[src/rtl/vga_pkg.sv]
// Shared framebuffer geometry and arbiter types for the VGA framebuffer path.
package vga_pkg;
  localparam int unsigned H_ACTIVE  = 640;
  localparam int unsigned V_ACTIVE  = 480;
  localparam int unsigned FB_PIXELS = H_ACTIVE * V_ACTIVE;

  typedef enum logic [1:0] {IDLE, FETCH, DONE} arb_state_t;
  typedef enum logic {OWN_DISP, OWN_DRW} owner_t;
endpackage

[src/rtl/vga_pix_fifo.sv]
// Small synchronous pixel FIFO between framebuffer fetch and the timing generator.
// The head output holds its last shown value while the FIFO is empty.
module vga_pix_fifo #(
  parameter int unsigned DATA_W = 3,
  parameter int unsigned DEPTH  = 4,
  localparam int unsigned CNT_W = $clog2(DEPTH) + 1
) (
  input  logic              clk,
  input  logic              reset,
  input  logic              flush,
  input  logic              push,
  input  logic [DATA_W-1:0] wdata,
  input  logic              pop,
  output logic [DATA_W-1:0] rdata,
  output logic [CNT_W-1:0]  count,
  output logic              empty,
  output logic              full
);
  localparam int unsigned PTR_W = $clog2(DEPTH);

  logic [DATA_W-1:0] mem [DEPTH];
  logic [PTR_W-1:0]  wr_ptr;
  logic [PTR_W-1:0]  rd_ptr;
  logic [CNT_W-1:0]  cnt_q;
  logic [DATA_W-1:0] hold_q;
  logic              do_push;
  logic              do_pop;

  assign empty   = (cnt_q == '0);
  assign full    = (cnt_q == CNT_W'(DEPTH));
  assign do_pop  = pop && !empty;
  assign do_push = push && (!full || do_pop);
  assign count   = cnt_q;
  assign rdata   = empty ? hold_q : mem[rd_ptr];

  // Pointers, occupancy and the held head value
  always_ff @(posedge clk or negedge reset) begin
    if (!reset) begin
      wr_ptr <= '0;
      rd_ptr <= '0;
      cnt_q  <= '0;
      hold_q <= '0;
    end else if (flush) begin
      wr_ptr <= '0;
      rd_ptr <= '0;
      cnt_q  <= '0;
      hold_q <= rdata;
    end else begin
      hold_q <= rdata;
      if (do_push) wr_ptr <= wr_ptr + PTR_W'(1);
      if (do_pop)  rd_ptr <= rd_ptr + PTR_W'(1);
      cnt_q <= cnt_q + CNT_W'(do_push) - CNT_W'(do_pop);
    end
  end

  // Storage needs no reset: entries are only read once counted in
  always_ff @(posedge clk) begin
    if (do_push && !flush) mem[wr_ptr] <= wdata;
  end
endmodule

[src/rtl/vga_fb_arbiter.sv]
// Shares a single-port framebuffer RAM between sequential display prefetch
// and a draw engine; display wins whenever its FIFO is close to running dry.
module vga_fb_arbiter #(
  parameter int unsigned ADDR_W     = 19,
  parameter int unsigned DATA_W     = 3,
  parameter int unsigned H_ACTIVE   = vga_pkg::H_ACTIVE,
  parameter int unsigned V_ACTIVE   = vga_pkg::V_ACTIVE,
  parameter int unsigned FIFO_DEPTH = 4,
  parameter int unsigned LOW_WM     = 1
) (
  input  logic              clk,
  input  logic              reset,
  input  logic              frame_start,
  input  logic              pix_rd,
  output logic [DATA_W-1:0] pix_data,
  output logic              pix_valid,
  output logic              underrun,
  input  logic              drw_req,
  input  logic              drw_we,
  input  logic [ADDR_W-1:0] drw_addr,
  input  logic [DATA_W-1:0] drw_wdata,
  output logic              drw_gnt,
  output logic [DATA_W-1:0] drw_rdata,
  output logic              drw_rvalid,
  output logic              mem_en,
  output logic              mem_we,
  output logic [ADDR_W-1:0] mem_addr,
  output logic [DATA_W-1:0] mem_wdata,
  input  logic [DATA_W-1:0] mem_rdata
);
  import vga_pkg::*;

  localparam int unsigned CNT_W     = $clog2(FIFO_DEPTH) + 1;
  localparam int unsigned FRAME_PIX = H_ACTIVE * V_ACTIVE;
  localparam logic [ADDR_W-1:0] LAST_ADDR = ADDR_W'(FRAME_PIX - 1);

  arb_state_t        state_q;
  arb_state_t        state_d;
  logic [ADDR_W-1:0] fetch_addr;
  logic              rd_pend;
  owner_t            rd_owner;
  logic [DATA_W-1:0] drw_rdata_q;
  logic              disp_issue;
  logic              disp_pend;
  logic              fifo_push;
  logic              fifo_pop;
  logic [CNT_W-1:0]  fifo_count;
  logic [CNT_W-1:0]  occ;
  logic              fifo_empty;
  logic              fifo_full;

  // occ counts the in-flight display read so a push can never overflow
  assign disp_pend = rd_pend && (rd_owner == OWN_DISP);
  assign occ       = fifo_count + CNT_W'(disp_pend);
  assign fifo_push = disp_pend && !frame_start;
  assign fifo_pop  = pix_rd && !fifo_empty && !frame_start;
  assign pix_valid = !fifo_empty;
  assign drw_rdata = drw_rvalid ? mem_rdata : drw_rdata_q;

  vga_pix_fifo #(
    .DATA_W (DATA_W),
    .DEPTH  (FIFO_DEPTH)
  ) u_fifo (
    .clk   (clk),
    .reset (reset),
    .flush (frame_start),
    .push  (fifo_push),
    .wdata (mem_rdata),
    .pop   (fifo_pop),
    .rdata (pix_data),
    .count (fifo_count),
    .empty (fifo_empty),
    .full  (fifo_full)
  );

  // State register
  always_ff @(posedge clk or negedge reset) begin
    if (!reset) state_q <= IDLE;
    else        state_q <= state_d;
  end

  // Next state: frame_start restarts from any state
  always_comb begin
    state_d = state_q;
    if (frame_start) begin
      state_d = FETCH;
    end else if (state_q == FETCH && disp_issue && fetch_addr == LAST_ADDR) begin
      state_d = DONE;
    end
  end

  // Slot arbitration and RAM port drive; a frame_start cycle issues no display read
  always_comb begin
    disp_issue = 1'b0;
    drw_gnt    = 1'b0;
    mem_en     = 1'b0;
    mem_we     = 1'b0;
    mem_addr   = '0;
    mem_wdata  = '0;
    if (reset) begin
      if (state_q != FETCH) begin
        drw_gnt = drw_req;
      end else if (occ <= CNT_W'(LOW_WM)) begin
        disp_issue = !frame_start;
      end else if (drw_req) begin
        drw_gnt = 1'b1;
      end else if (!fifo_full && occ < CNT_W'(FIFO_DEPTH)) begin
        disp_issue = !frame_start;
      end

      if (drw_gnt) begin
        mem_en    = 1'b1;
        mem_we    = drw_we;
        mem_addr  = drw_addr;
        mem_wdata = drw_wdata;
      end else if (disp_issue) begin
        mem_en   = 1'b1;
        mem_addr = fetch_addr;
      end
    end
  end

  // Read tracking, fetch pointer and sticky underrun
  always_ff @(posedge clk or negedge reset) begin
    if (!reset) begin
      fetch_addr  <= '0;
      rd_pend     <= 1'b0;
      rd_owner    <= OWN_DISP;
      underrun    <= 1'b0;
      drw_rvalid  <= 1'b0;
      drw_rdata_q <= '0;
    end else begin
      rd_pend     <= mem_en && !mem_we;
      rd_owner    <= drw_gnt ? OWN_DRW : OWN_DISP;
      drw_rvalid  <= drw_gnt && !drw_we;
      drw_rdata_q <= drw_rdata;
      if (frame_start) begin
        fetch_addr <= '0;
        underrun   <= 1'b0;
      end else begin
        if (disp_issue)            fetch_addr <= fetch_addr + ADDR_W'(1);
        if (pix_rd && fifo_empty)  underrun   <= 1'b1;
      end
    end
  end
endmodule
[config.mk]
export PLATFORM = ihp-sg13g2
export DESIGN_NAME = vga_fb_arbiter
export DESIGN_NICKNAME = d
export VERILOG_FILES = /design/src/rtl/vga_pkg.sv /design/src/rtl/vga_pix_fifo.sv /design/src/rtl/vga_fb_arbiter.sv
export SDC_FILE = /design/constraint.sdc
export NUM_CORES = 1
export LEC_CHECK = 0
export BUFFER_PORTS_ARGS = -buffer_cell sg13g2_buf_1
export CAP_MARGIN = 20
export CORE_MARGIN = 22
export CORE_UTILIZATION = 30
export DETAILED_ROUTE_END_ITERATION = 7
export PLACE_DENSITY = 0.57
export SLEW_MARGIN = 30
export SYNTH_ARGS = -nofsm -noshare
export SYNTH_HDL_FRONTEND = slang
export SYNTH_HIERARCHICAL = 1
export SYNTH_SLANG_ARGS = --single-unit
[constraint.sdc]
create_clock -name clk -period 1.7 [get_ports clk]
set_input_delay 0.17 -clock clk [delete_from_list [all_inputs] [get_ports clk]]
set_output_delay 0.17 -clock clk [all_outputs]
set_load 0.03 [all_outputs]
==> results of run 1 <==
==> path summary, 6_finish.rpt <==
| check | from | end | slack (ps) | depth (start not counted) |
|---|---|---|---|---|
| setup / recovery | u_fifo/count[1] | mem_addr[14] | 90 | 9 |
| hold / removal | drw_we | drw_rvalid | 90 | 2 |
| setup reg to reg | fetch_addr[0] | fetch_addr[15] | 300 | 5 |
| hold reg to reg | underrun | underrun | 290 | 2 |
| max in group asynchronous | reset | u_fifo/hold_q[0] | 870 | 4 |
| min in group asynchronous | reset | fetch_addr[12] | 330 | 2 |
==> synthesized netlist by cell type, types with 3 or more instances <==
library cell / count / share of area
sg13g2_and2_1: 7 / 0.012
sg13g2_inv_1: 27 / 0.028
sg13g2_mux4_1: 3 / 0.022
sg13g2_nor3_1: 3 / 0.0052
sg13g2_or3_1: 13 / 0.032
sg13g2_nand4_1: 8 / 0.017
sg13g2_mux2_1: 21 / 0.073
sg13g2_nor4_1: 3 / 0.0063
sg13g2_buf_1: 10 / 0.014
sg13g2_o21ai_1: 45 / 0.079
sg13g2_nor2b_1: 5 / 0.0087
sg13g2_nand2b_1: 7 / 0.012
sg13g2_a221oi_1: 3 / 0.0084
sg13g2_nand2_1: 35 / 0.049
sg13g2_nand3_1: 8 / 0.014
sg13g2_nand3b_1: 6 / 0.015
sg13g2_nor4_2: 4 / 0.017
sg13g2_dfrbpq_1: 50 / 0.47
sg13g2_a21oi_1: 22 / 0.038
sg13g2_buf_8: 3 / 0.014
sg13g2_nor2_1: 15 / 0.021
==> per-stage QoR <==
| stage | util | cells |
|---|---|---|
| detailed placement | 0.344 | 407 |
| CTS | 0.357 | 423 |
| global route | 0.365 | 434 |
| floorplan | - | 326 |
| finish | 0.365 | 434 |
| global placement | 0.344 | 407 |
==> state kept, by name (all words and copies together) (netlist names) <==
signal         flops
underrun           1
rd_owner           1
state_q            2
u_fifo/hold_q      3
u_fifo/count       3
fetch_addr        19
drw_rvalid         1
u_fifo/mem        12
u_fifo/rd_ptr      2
u_fifo/wr_ptr      2
rd_pend            1
drw_rdata_q        3
==> cell type report <==
cell class / count / area [sq um] / area share
Clock buffer: 9 / 131 / 0.0213
Multi-Input combinational cell: 223 / 2430 / 0.396
Timing Repair Buffer: 107 / 864 / 0.140
Tie cell: 12 / 87.1 / 0.0142
Sequential cell: 50 / 2450 / 0.399
Clock inverter: 6 / 32.7 / 0.00531
Inverter: 27 / 147 / 0.0239
==> power by group through the flow <==
stage	logic, mW	registers, mW	clock network (mW)
floorplan	0.166	1.74	0
global placement	0.252	1.74	0
detailed placement	0.254	1.74	0
CTS	0.258	1.72	0.492
global route	0.287	1.72	0.529
finish	0.262	1.72	0.469
==> timing repair <==
action                                 4_1_cts  5_1_grt
pin swaps                                    2        4
setup buffers                                1       11
setup endpoints to repair                   20       20
endpoints found under the hold margin        0        0
gates resized for setup                     21       16
==> layer usage <==
| metal | global-route usage | up-vias | wire length [um] |
|---|---|---|---|
| Metal4 | 0 | 0 | 144 |
| Metal3 | 0.0716 | 30 | 4430 |
| Metal2 | 0.124 | 1141 | 6300 |
| Metal5 | 0 | - | 0 |
| Metal1 | - | 1369 | - |
==> kinds of logic (layout without fill, tap and decap cells) <==
kind of cell              count (synthesis)  count (layout)  share of synthesized area
and+or+nand+nor                         124             124                      0.234
AOI/OAI and AO/OA                        73              73                      0.132
buffers and inverters                    41             149                     0.0588
muxes                                    24              24                     0.0955
other                                     1              12                    0.00140
DFF                                      50              50                      0.472
xor gates and xnor gates                  2               2                    0.00560
==> flow_summary.toml, run 1 <==
[floorplan]
floorplan.rows = 34
die-height_um = 175
initial_core_util = 0.308
tapCellCount = 0
fp.dieW_um = 175
fp.dieArea_sq_um = 30800
coreArea_sq_um = 16800
num_ports = 65

[sta]
final.period_utilization = 0.950
drv_slew = 0
layout_min_cycle_time_ps = 1610
fmax_ghz = 0.619
hold_ws_ps = 91.9
timing_hold_violations_final = 0
final_critical_path_setup_slack_ps = 85.0
slew_headroom = 0.887
tightest_slew_ps = 284
setup_viol_count_final = 0
number_of_max_fanout_violations_in_the_final_report = 0
timing.clock.skew_ps = 4.85
sum_of_negative_setup_slack_ps = 0

[setup_path]
slowest_stage = "sg13g2_dfrbpq_2"
critical_path.n_buffers_inverters = 3
worst-endpoint-required_ps = 1530
setup.worst_path.start_class = "flop"
crit_type = "reg2out"
timing.critical_path.fanout_max = 6
worstPathCellList = "nor2_2, and2_2, or2_1, a221oi_1, o21ai_1, buf_4, buf_1, o21ai_1, buf_1"
setup.worst_path.end_class = "output port"
critPathTopFamily = "compound AO/OA/AOI/OAI gates"
critPathMaxStageDelay_ps = 210
worst_path_arrival_ps = 1440

[power_and_ir_drop]
power.switching_fraction = 0.179
power_leakage_nw = 692
p_sw_mw = 0.439
internal_power_mw = 2.01
total_power_per_unit_cell_area_nw_per_um2 = 399
clock_power_share = 0.191
seqPwrFrac = 0.702
pwr-share-comb = 0.107
peakVddDrop_v = 0.00410
finalPower_mw = 2.45

[clocking]
skew_pair_late_insertion_delay_ps = 230
clock_sinks = 50
max-clock-path-buffers = 2
cts_hold_buffers = 0
cts-htree-levels = 3
numCtsBuffers = 9
clock_pin_slew_worst_setup_and_hold_paths_ps = 50
clock_tree.root_cell = "sg13g2_buf_4"
tritoncts_clock_tree = "done"

[run]
cap_viol_max_count = 0

[finish]
nets = 461
antenna_cells_inserted = 0
fillCellCount = 1084
layout.cell_area.non_filler_sq_um = 6150
most_common_cell_after_layout_fill_and_taps_aside = "sg13g2_buf_1"
final_layout_size_suffix_gt1_frac = 0.118
layout_stage_area_growth_over_the_synthesis_result_pct = 18.5
layout.cells.most_common_list = "sg13g2_buf_1 (79), sg13g2_dfrbpq_1 (47), sg13g2_o21ai_1 (45)"

[grt]
grt_use_total = 0.0474
overflow = 0
grt_first_pass_wirelength_um = 16600
grt_antenna_before_repair = 0
first_global_vias = 2602
grt_max_degree = 9

[logic_synthesis]
postSynthRegisterBits = 50
ys_types = 34
ys_warn_count = 4
dominantRegCellSynth = "sg13g2_dfrbpq_1"
share_of_the_yosys_chip_area_belonging_to_registers = 0.472
syn_inst = 315
synth_area_per_inst_sq_um = 16.5
synth.cell_area_sq_um = 5190

[placed_design]
place_worst_setup_slack_ps = 120
placedInstanceArea_sq_um = 5800
post-dp-hpwl_um = 8680
place.gp.congestion = 0.501
buffer_ports.inserted = 64

[status]
run_status = "completed"

[drt]
first_iter_violations = 131
drt_first_pass_iters = 4
totalWireLength_um = 10900
via_count_normalized_by_instance_count = 5.85
post-route-drc-count = 0
ant_nets = 0
detailed_route_via_count = 2540
routed_wire_length_per_instance_um = 25.0

[hold_path]
holdCritPathClass = "in2reg"
Power figures use the tool's default switching activity.
==> run 2: changes to the inputs <==
Settings changed: CORE_MARGIN 22 to 30, SLEW_MARGIN 30 to 15, SYNTH_HIERARCHICAL 1 to default.
==> flow_summary.toml, run 2 <==
[power_and_ir_drop]
total_power_per_unit_cell_area_nw_per_um2 = 472
p_sw_mw = 0.584
peakVddDrop_v = 0.00623
seqPwrFrac = 0.667
power_leakage_nw = 685
pwr-share-comb = 0.161
internal_power_mw = 2.18
clock_power_share = 0.172
finalPower_mw = 2.77
power.switching_fraction = 0.211

[floorplan]
floorplan.rows = 34
fp.dieArea_sq_um = 36000
fp.dieW_um = 190
tapCellCount = 0
coreArea_sq_um = 16600
num_ports = 65
die-height_um = 190
initial_core_util = 0.305

[grt]
grt_use_total = 0.0426
grt_antenna_before_repair = 0
grt_first_pass_wirelength_um = 17000
grt_max_degree = 9
overflow = 0
first_global_vias = 2431

[setup_path]
setup.worst_path.start_class = "flop"
r2r_cells = 5
critPathTopFamily = "buffers and inverters"
slowest_stage = "sg13g2_dfrbpq_2"
setup.reg_to_reg.worst_slack_ps = 180
worst-endpoint-required_ps = 1530
setup.worst_path.end_class = "output port"
worst_path_arrival_ps = 1390
critical_path.n_buffers_inverters = 4
critical-path-top-cell-by-count = "sg13g2_buf_2"
worstSetupPathDepth = 8
critPathMaxStageDelay_ps = 240
timing.critical_path.fanout_max = 8
crit_type = "reg2out"
worstPathCellList = "nand3b_1, buf_4, mux2_1, a21oi_2, buf_2, buf_1, and2_1, buf_2"

[finish]
layout_stage_area_growth_over_the_synthesis_result_pct = 16.1
nets = 430
layout.cells.most_common_list = "sg13g2_buf_1 (88), sg13g2_dfrbpq_1 (49), sg13g2_inv_1 (35)"
final_layout_size_suffix_gt1_frac = 0.0695
top_register = "fetch_addr"
most_common_cell_after_layout_fill_and_taps_aside = "sg13g2_buf_1"
antenna_cells_inserted = 0
fillCellCount = 1110
max_reg_flops = 19
layout_top_registers = "fetch_addr x19, u_fifo.mem x12"

[placed_design]
buffer_ports.inserted = 64
place.gp.congestion = 0.535
post-dp-hpwl_um = 9140

[logic_synthesis]
yosysTopAreaCellShare = 0.485
share_of_the_yosys_chip_area_belonging_to_registers = 0.485
ys_types = 33
synth.most_common_cell = "sg13g2_dfrbpq_1"
dominantRegCellSynth = "sg13g2_dfrbpq_1"
ys_warn_count = 1
postSynthRegisterBits = 50
synth.cell_area_sq_um = 5050
syn_inst = 292
synth_common_cells = "sg13g2_dfrbpq_1 (50), sg13g2_inv_1 (29), sg13g2_mux2_1 (23), sg13g2_o21ai_1 (23), sg13g2_a21oi_1 (19)"
synth.largest_area_cell = "sg13g2_dfrbpq_1"
synth.area.top_cells = "sg13g2_dfrbpq_1 (48%), sg13g2_mux2_1 (8.3%), sg13g2_o21ai_1 (4.1%)"
synth_area_per_inst_sq_um = 17.3

[sta]
setup_viol_count_final = 0
timing.clock.skew_ps = 3.49
grt_setup_unrepaired = "yes"
final.period_utilization = 0.918
fmax_ghz = 0.641
timing_hold_violations_final = 0
number_of_max_fanout_violations_in_the_final_report = 0
drv_slew = 0
tightest_slew_ps = 316
slew_headroom = 0.874
layout_min_cycle_time_ps = 1560
sum_of_negative_setup_slack_ps = 0
hold_ws_ps = 85.0

[run]
cap_viol_max_count = 0

[drt]
via_count_normalized_by_instance_count = 5.82
post-route-drc-count = 0
detailed_route_via_count = 2347
ant_nets = 0
totalWireLength_um = 11400
routed_wire_length_per_instance_um = 28.2
drt_first_pass_iters = 4
first_iter_violations = 73

[hold_path]
worst_hold_path.num_cells = 2
holdCritPathClass = "in2reg"

[clocking]
skew_pair_late_insertion_delay_ps = 240
clock_tree.root_cell = "sg13g2_buf_4"
max-clock-path-buffers = 2
clock_sinks = 50
tritoncts_clock_tree = "done"
clock_pin_slew_worst_setup_and_hold_paths_ps = 50
cts-htree-levels = 3
numCtsBuffers = 9

[status]
run_status = "completed"
run 2: layout make-up:
class | instances | area (sq um) | share of cell area
flip-flops and latches | 50 | 2450 | 0.418
clock inverters | 6 | 32.7 | 0.00557
inverters | 29 | 158 | 0.0269
tie cells | 12 | 87.1 | 0.0149
repair buffers | 100 | 753 | 0.128
clock buffers | 9 | 131 | 0.0223
multi-input cells | 197 | 2250 | 0.384
run 2: routing by layer:
metal | track usage | vias up | routed length [um]
Metal4 | 0 | 0 | 45
Metal3 | 0.0689 | 22 | 4980
Metal2 | 0.105 | 1044 | 6350
Metal5 | 0 | - | 0
Metal1 | - | 1281 | -
run 2: final timing paths:
kind / from / end
max: u_fifo.count[0] / mem_wdata[0]
min in group asynchronous: reset / u_fifo.count[0]
min: drw_we / drw_rvalid
max reg2reg: fetch_addr[0] / fetch_addr[15]
min reg2reg: underrun / underrun
max in group asynchronous: reset / fetch_addr[11]
run 2: logic make-up after synthesis:
kind of cell / Yosys count / share of synthesized area
flip-flops: 50 / 0.485
AND/OR/NAND/NOR: 99 / 0.192
other: 1 / 0.00144
multiplexers: 26 / 0.105
buffers and inverters: 44 / 0.0682
AO/OA/AOI/OAI: 65 / 0.128
XOR/XNOR: 7 / 0.0201
run 2: power by group through the flow:
stage / clock network (mW) / registers [mW] / logic (mW)
5_1_grt: 0.537 / 1.86 / 0.489
2_1_floorplan: 0 / 1.84 / 0.335
6_report: 0.476 / 1.85 / 0.445
3_3_place_gp: 0 / 1.86 / 0.441
3_5_place_dp: 0 / 1.87 / 0.448
4_1_cts: 0.487 / 1.85 / 0.453
run 2: timing repair:
action,CTS,global route
resized for setup,3,8
pin swaps,1,3
hold buffers,0,0
setup endpoints to repair,23,25
setup buffers,1,5
run 2: per-stage QoR:
step | util | setup slack [ps] | std cells | instance area (sq um)
after floorplan | - | 432 | 303 | 5130
after global placement | 0.339 | 239 | 382 | 5630
after detailed placement | 0.339 | 200 | 382 | 5630
after CTS | 0.350 | 40.4 | 398 | 5810
after global routing | 0.353 | -1.59 | 403 | 5860
final | 0.353 | 139 | 403 | 5860
==> run 3: changes to the inputs <==
--- a/config.mk
+++ b/config.mk
@@ -6,4 +6,5 @@
 export NUM_CORES = 1
 export LEC_CHECK = 0
+export ABC_AREA = 1
 export BUFFER_PORTS_ARGS = -buffer_cell sg13g2_buf_1
 export CAP_MARGIN = 20
==> constraint.sdc (replaced) <==
create_clock -name clk -period 1.7 [get_ports clk]
set_input_delay 0.17 -clock clk [delete_from_list [all_inputs] [get_ports clk]]
set_output_delay 0.17 -clock clk [all_outputs]
set_load 0.02 [all_outputs]
==> flow_summary.toml, run 3 <==
[hold_path]
holdCritPathClass = "in2reg"
worst_hold_path.num_cells = 2
min-delay-start = "drw_we"
timing.hold.worst_endpoint = "drw_rvalid"

[power_and_ir_drop]
clock_power_share = 0.147
pwr-share-comb = 0.230
power_leakage_nw = 642
peakVddDrop_v = 0.00610
power.switching_fraction = 0.254
seqPwrFrac = 0.622
total_power_per_unit_cell_area_nw_per_um2 = 582
p_sw_mw = 0.814
internal_power_mw = 2.38

[sta]
grt_setup_unrepaired = "no"
slew_headroom = 0.898
timing_hold_violations_final = 0
fmax_ghz = 0.638
timing.clock.skew_ps = 8.46
number_of_max_fanout_violations_in_the_final_report = 0
final.period_utilization = 0.923
layout_min_cycle_time_ps = 1570
tightest_slew_ps = 256
sum_of_negative_setup_slack_ps = 0
drv_slew = 0
setup_viol_count_final = 0

[grt]
grt_use_total = 0.0409
grt_antenna_before_repair = 0
grt_first_pass_wirelength_um = 15500
overflow = 0
grt_max_degree = 9
first_global_vias = 2416

[finish]
layout_stage_area_growth_over_the_synthesis_result_pct = 16.9
layout.cells.most_common_list = "sg13g2_buf_1 (78), sg13g2_nand2_1 (53), sg13g2_inv_1 (52)"
layout_top_registers = "fetch_addr x19, u_fifo.mem x12"
fillCellCount = 1051
max_reg_flops = 19
multiInputGateArea_sq_um = 1920
final_layout_size_suffix_gt1_frac = 0.0637
nets = 451
antenna_cells_inserted = 0
seqCellArea_sq_um = 2450
most_common_cell_after_layout_fill_and_taps_aside = "sg13g2_buf_1"
layout.core_utilization = 0.353
top_register = "fetch_addr"

[clocking]
max-clock-path-buffers = 2
numCtsBuffers = 9
skew_pair_late_insertion_delay_ps = 240
clock_sinks = 50
tritoncts_clock_tree = "done"
cts_hold_buffers = 0
clock_pin_slew_worst_setup_and_hold_paths_ps = 50
cts-htree-levels = 3
clock_tree.root_cell = "sg13g2_buf_4"
post-cts-setup-buffers = 0

[logic_synthesis]
ys_warn_count = 1
synth_area_per_inst_sq_um = 14.5
dominantRegCellSynth = "sg13g2_dfrbpq_1"
share_of_the_yosys_chip_area_belonging_to_registers = 0.521
synth.most_common_cell = "sg13g2_nand2_1"
yosysTopAreaCellShare = 0.521
syn_inst = 324
postSynthRegisterBits = 50
synth.largest_area_cell = "sg13g2_dfrbpq_1"
ys_types = 27
synth.area.top_cells = "sg13g2_dfrbpq_1 (52%), sg13g2_nand2_1 (8.3%), sg13g2_o21ai_1 (8.3%)"
synth_common_cells = "sg13g2_nand2_1 (54), sg13g2_dfrbpq_1 (50), sg13g2_inv_1 (47)"
synth.cell_area_sq_um = 4700

[floorplan]
tapCellCount = 0
coreArea_sq_um = 15600
fp.dieW_um = 185
floorplan.rows = 33
die-height_um = 185
num_ports = 65
fp.dieArea_sq_um = 34300
initial_core_util = 0.302

[drt]
detailed_route_via_count = 2332
ant_nets = 0
totalWireLength_um = 10200
via_count_normalized_by_instance_count = 5.50
routed_wire_length_per_instance_um = 24.0
first_iter_violations = 61
drt_first_pass_iters = 5
post-route-drc-count = 0

[run]
cap_viol_max_count = 0

[setup_path]
setup.reg_to_reg.worst_slack_ps = 230
critical_path.reg2reg.startpoint = "fetch_addr[1]"
r2r_cells = 9
worst_path_arrival_ps = 1400
setup.worst_path.start_class = "flop"
crit_type = "reg2out"
worst-endpoint-required_ps = 1530
timing.critical_path.fanout_max = 8
setup.worst_path.end_class = "output port"
crit-reg2reg-capture = "fetch_addr[18]"

[status]
run_status = "completed"

[placed_design]
post-dp-hpwl_um = 8390
place.gp.congestion = 0.601
buffer_ports.inserted = 64
[run 3: per-layer routing]
| layer | up-vias | global-route usage | wire [um] |
|---|---|---|---|
| Metal1 | 1276 | - | - |
| Metal2 | 1029 | 0.0838 | 4500 |
| Metal3 | 27 | 0.0798 | 5600 |
| Metal4 | 0 | 0 | 89 |
| Metal5 | - | 0 | 0 |
[run 3: final cells by class]
class | instances | area share
clock buffers | 9 | 0.0238
inverters | 50 | 0.0515
repair buffers | 81 | 0.108
tie cells | 12 | 0.0159
clock inverters | 6 | 0.00594
flip-flops and latches | 50 | 0.446
multi-input cells | 216 | 0.349
[run 3: how the worst max path moves through the flow]
stage                          startpoint  slack, ps  cells past startpoint        endpoint
after floorplan             fetch_addr[0]        450                      9  fetch_addr[18]
after global routing      u_fifo.count[1]        0.9                      9     mem_addr[3]
final                     u_fifo.count[1]        130                      9     mem_addr[8]
after CTS                         rd_pend          8                     10     mem_addr[5]
after global placement              reset        190                     10     mem_addr[3]
after detailed placement            reset        170                     10     mem_addr[5]
[run 3: logic make-up after synthesis]
kind of cell | after synthesis | share of synthesized area
AOI/OAI and AO/OA | 62 | 0.123
DFF | 50 | 0.521
other | 1 | 0.00154
muxes | 3 | 0.0116
xor gates and xnor gates | 2 | 0.00618
and+or+nand+nor | 149 | 0.266
buffers and inverters | 57 | 0.0707
[run 3: through the flow]
stage	hold slack, ps	cell area [sq um]	instances	power [mW]	worst slack [ps]
after floorplan	226	4780	335	2.50	452
after global placement	274	5320	409	2.75	186
after detailed placement	277	5320	409	2.76	168
after CTS	89.1	5480	424	3.24	7.66
after global routing	87.1	5490	424	3.36	0.916
final	104	5490	424	3.20	131
[run 3: power by group through the flow]
stage	logic, mW	registers [mW]	clock network, mW
final	0.737	1.99	0.471
after global routing	0.828	2.00	0.528
after CTS	0.749	1.99	0.496
after detailed placement	0.747	2.01	0
after global placement	0.739	2.01	0
after floorplan	0.502	2.00	0
[run 3: critical path: stages (launching register included)]
cell             delay, ps
sg13g2_dfrbpq_1        240
sg13g2_nand2_1         110
sg13g2_nand3_1          80
sg13g2_nand2_1          60
sg13g2_nand2_1          50
sg13g2_nand2_2         100
sg13g2_buf_2           140
sg13g2_buf_2           130
sg13g2_o21ai_1         110
sg13g2_buf_1           160
[run 3: timing repair]
action	in CTS	in global routing
endpoints found under the setup margin	8	12
gates resized for setup	1	5
gates cloned	0	0
pin swaps	0	0
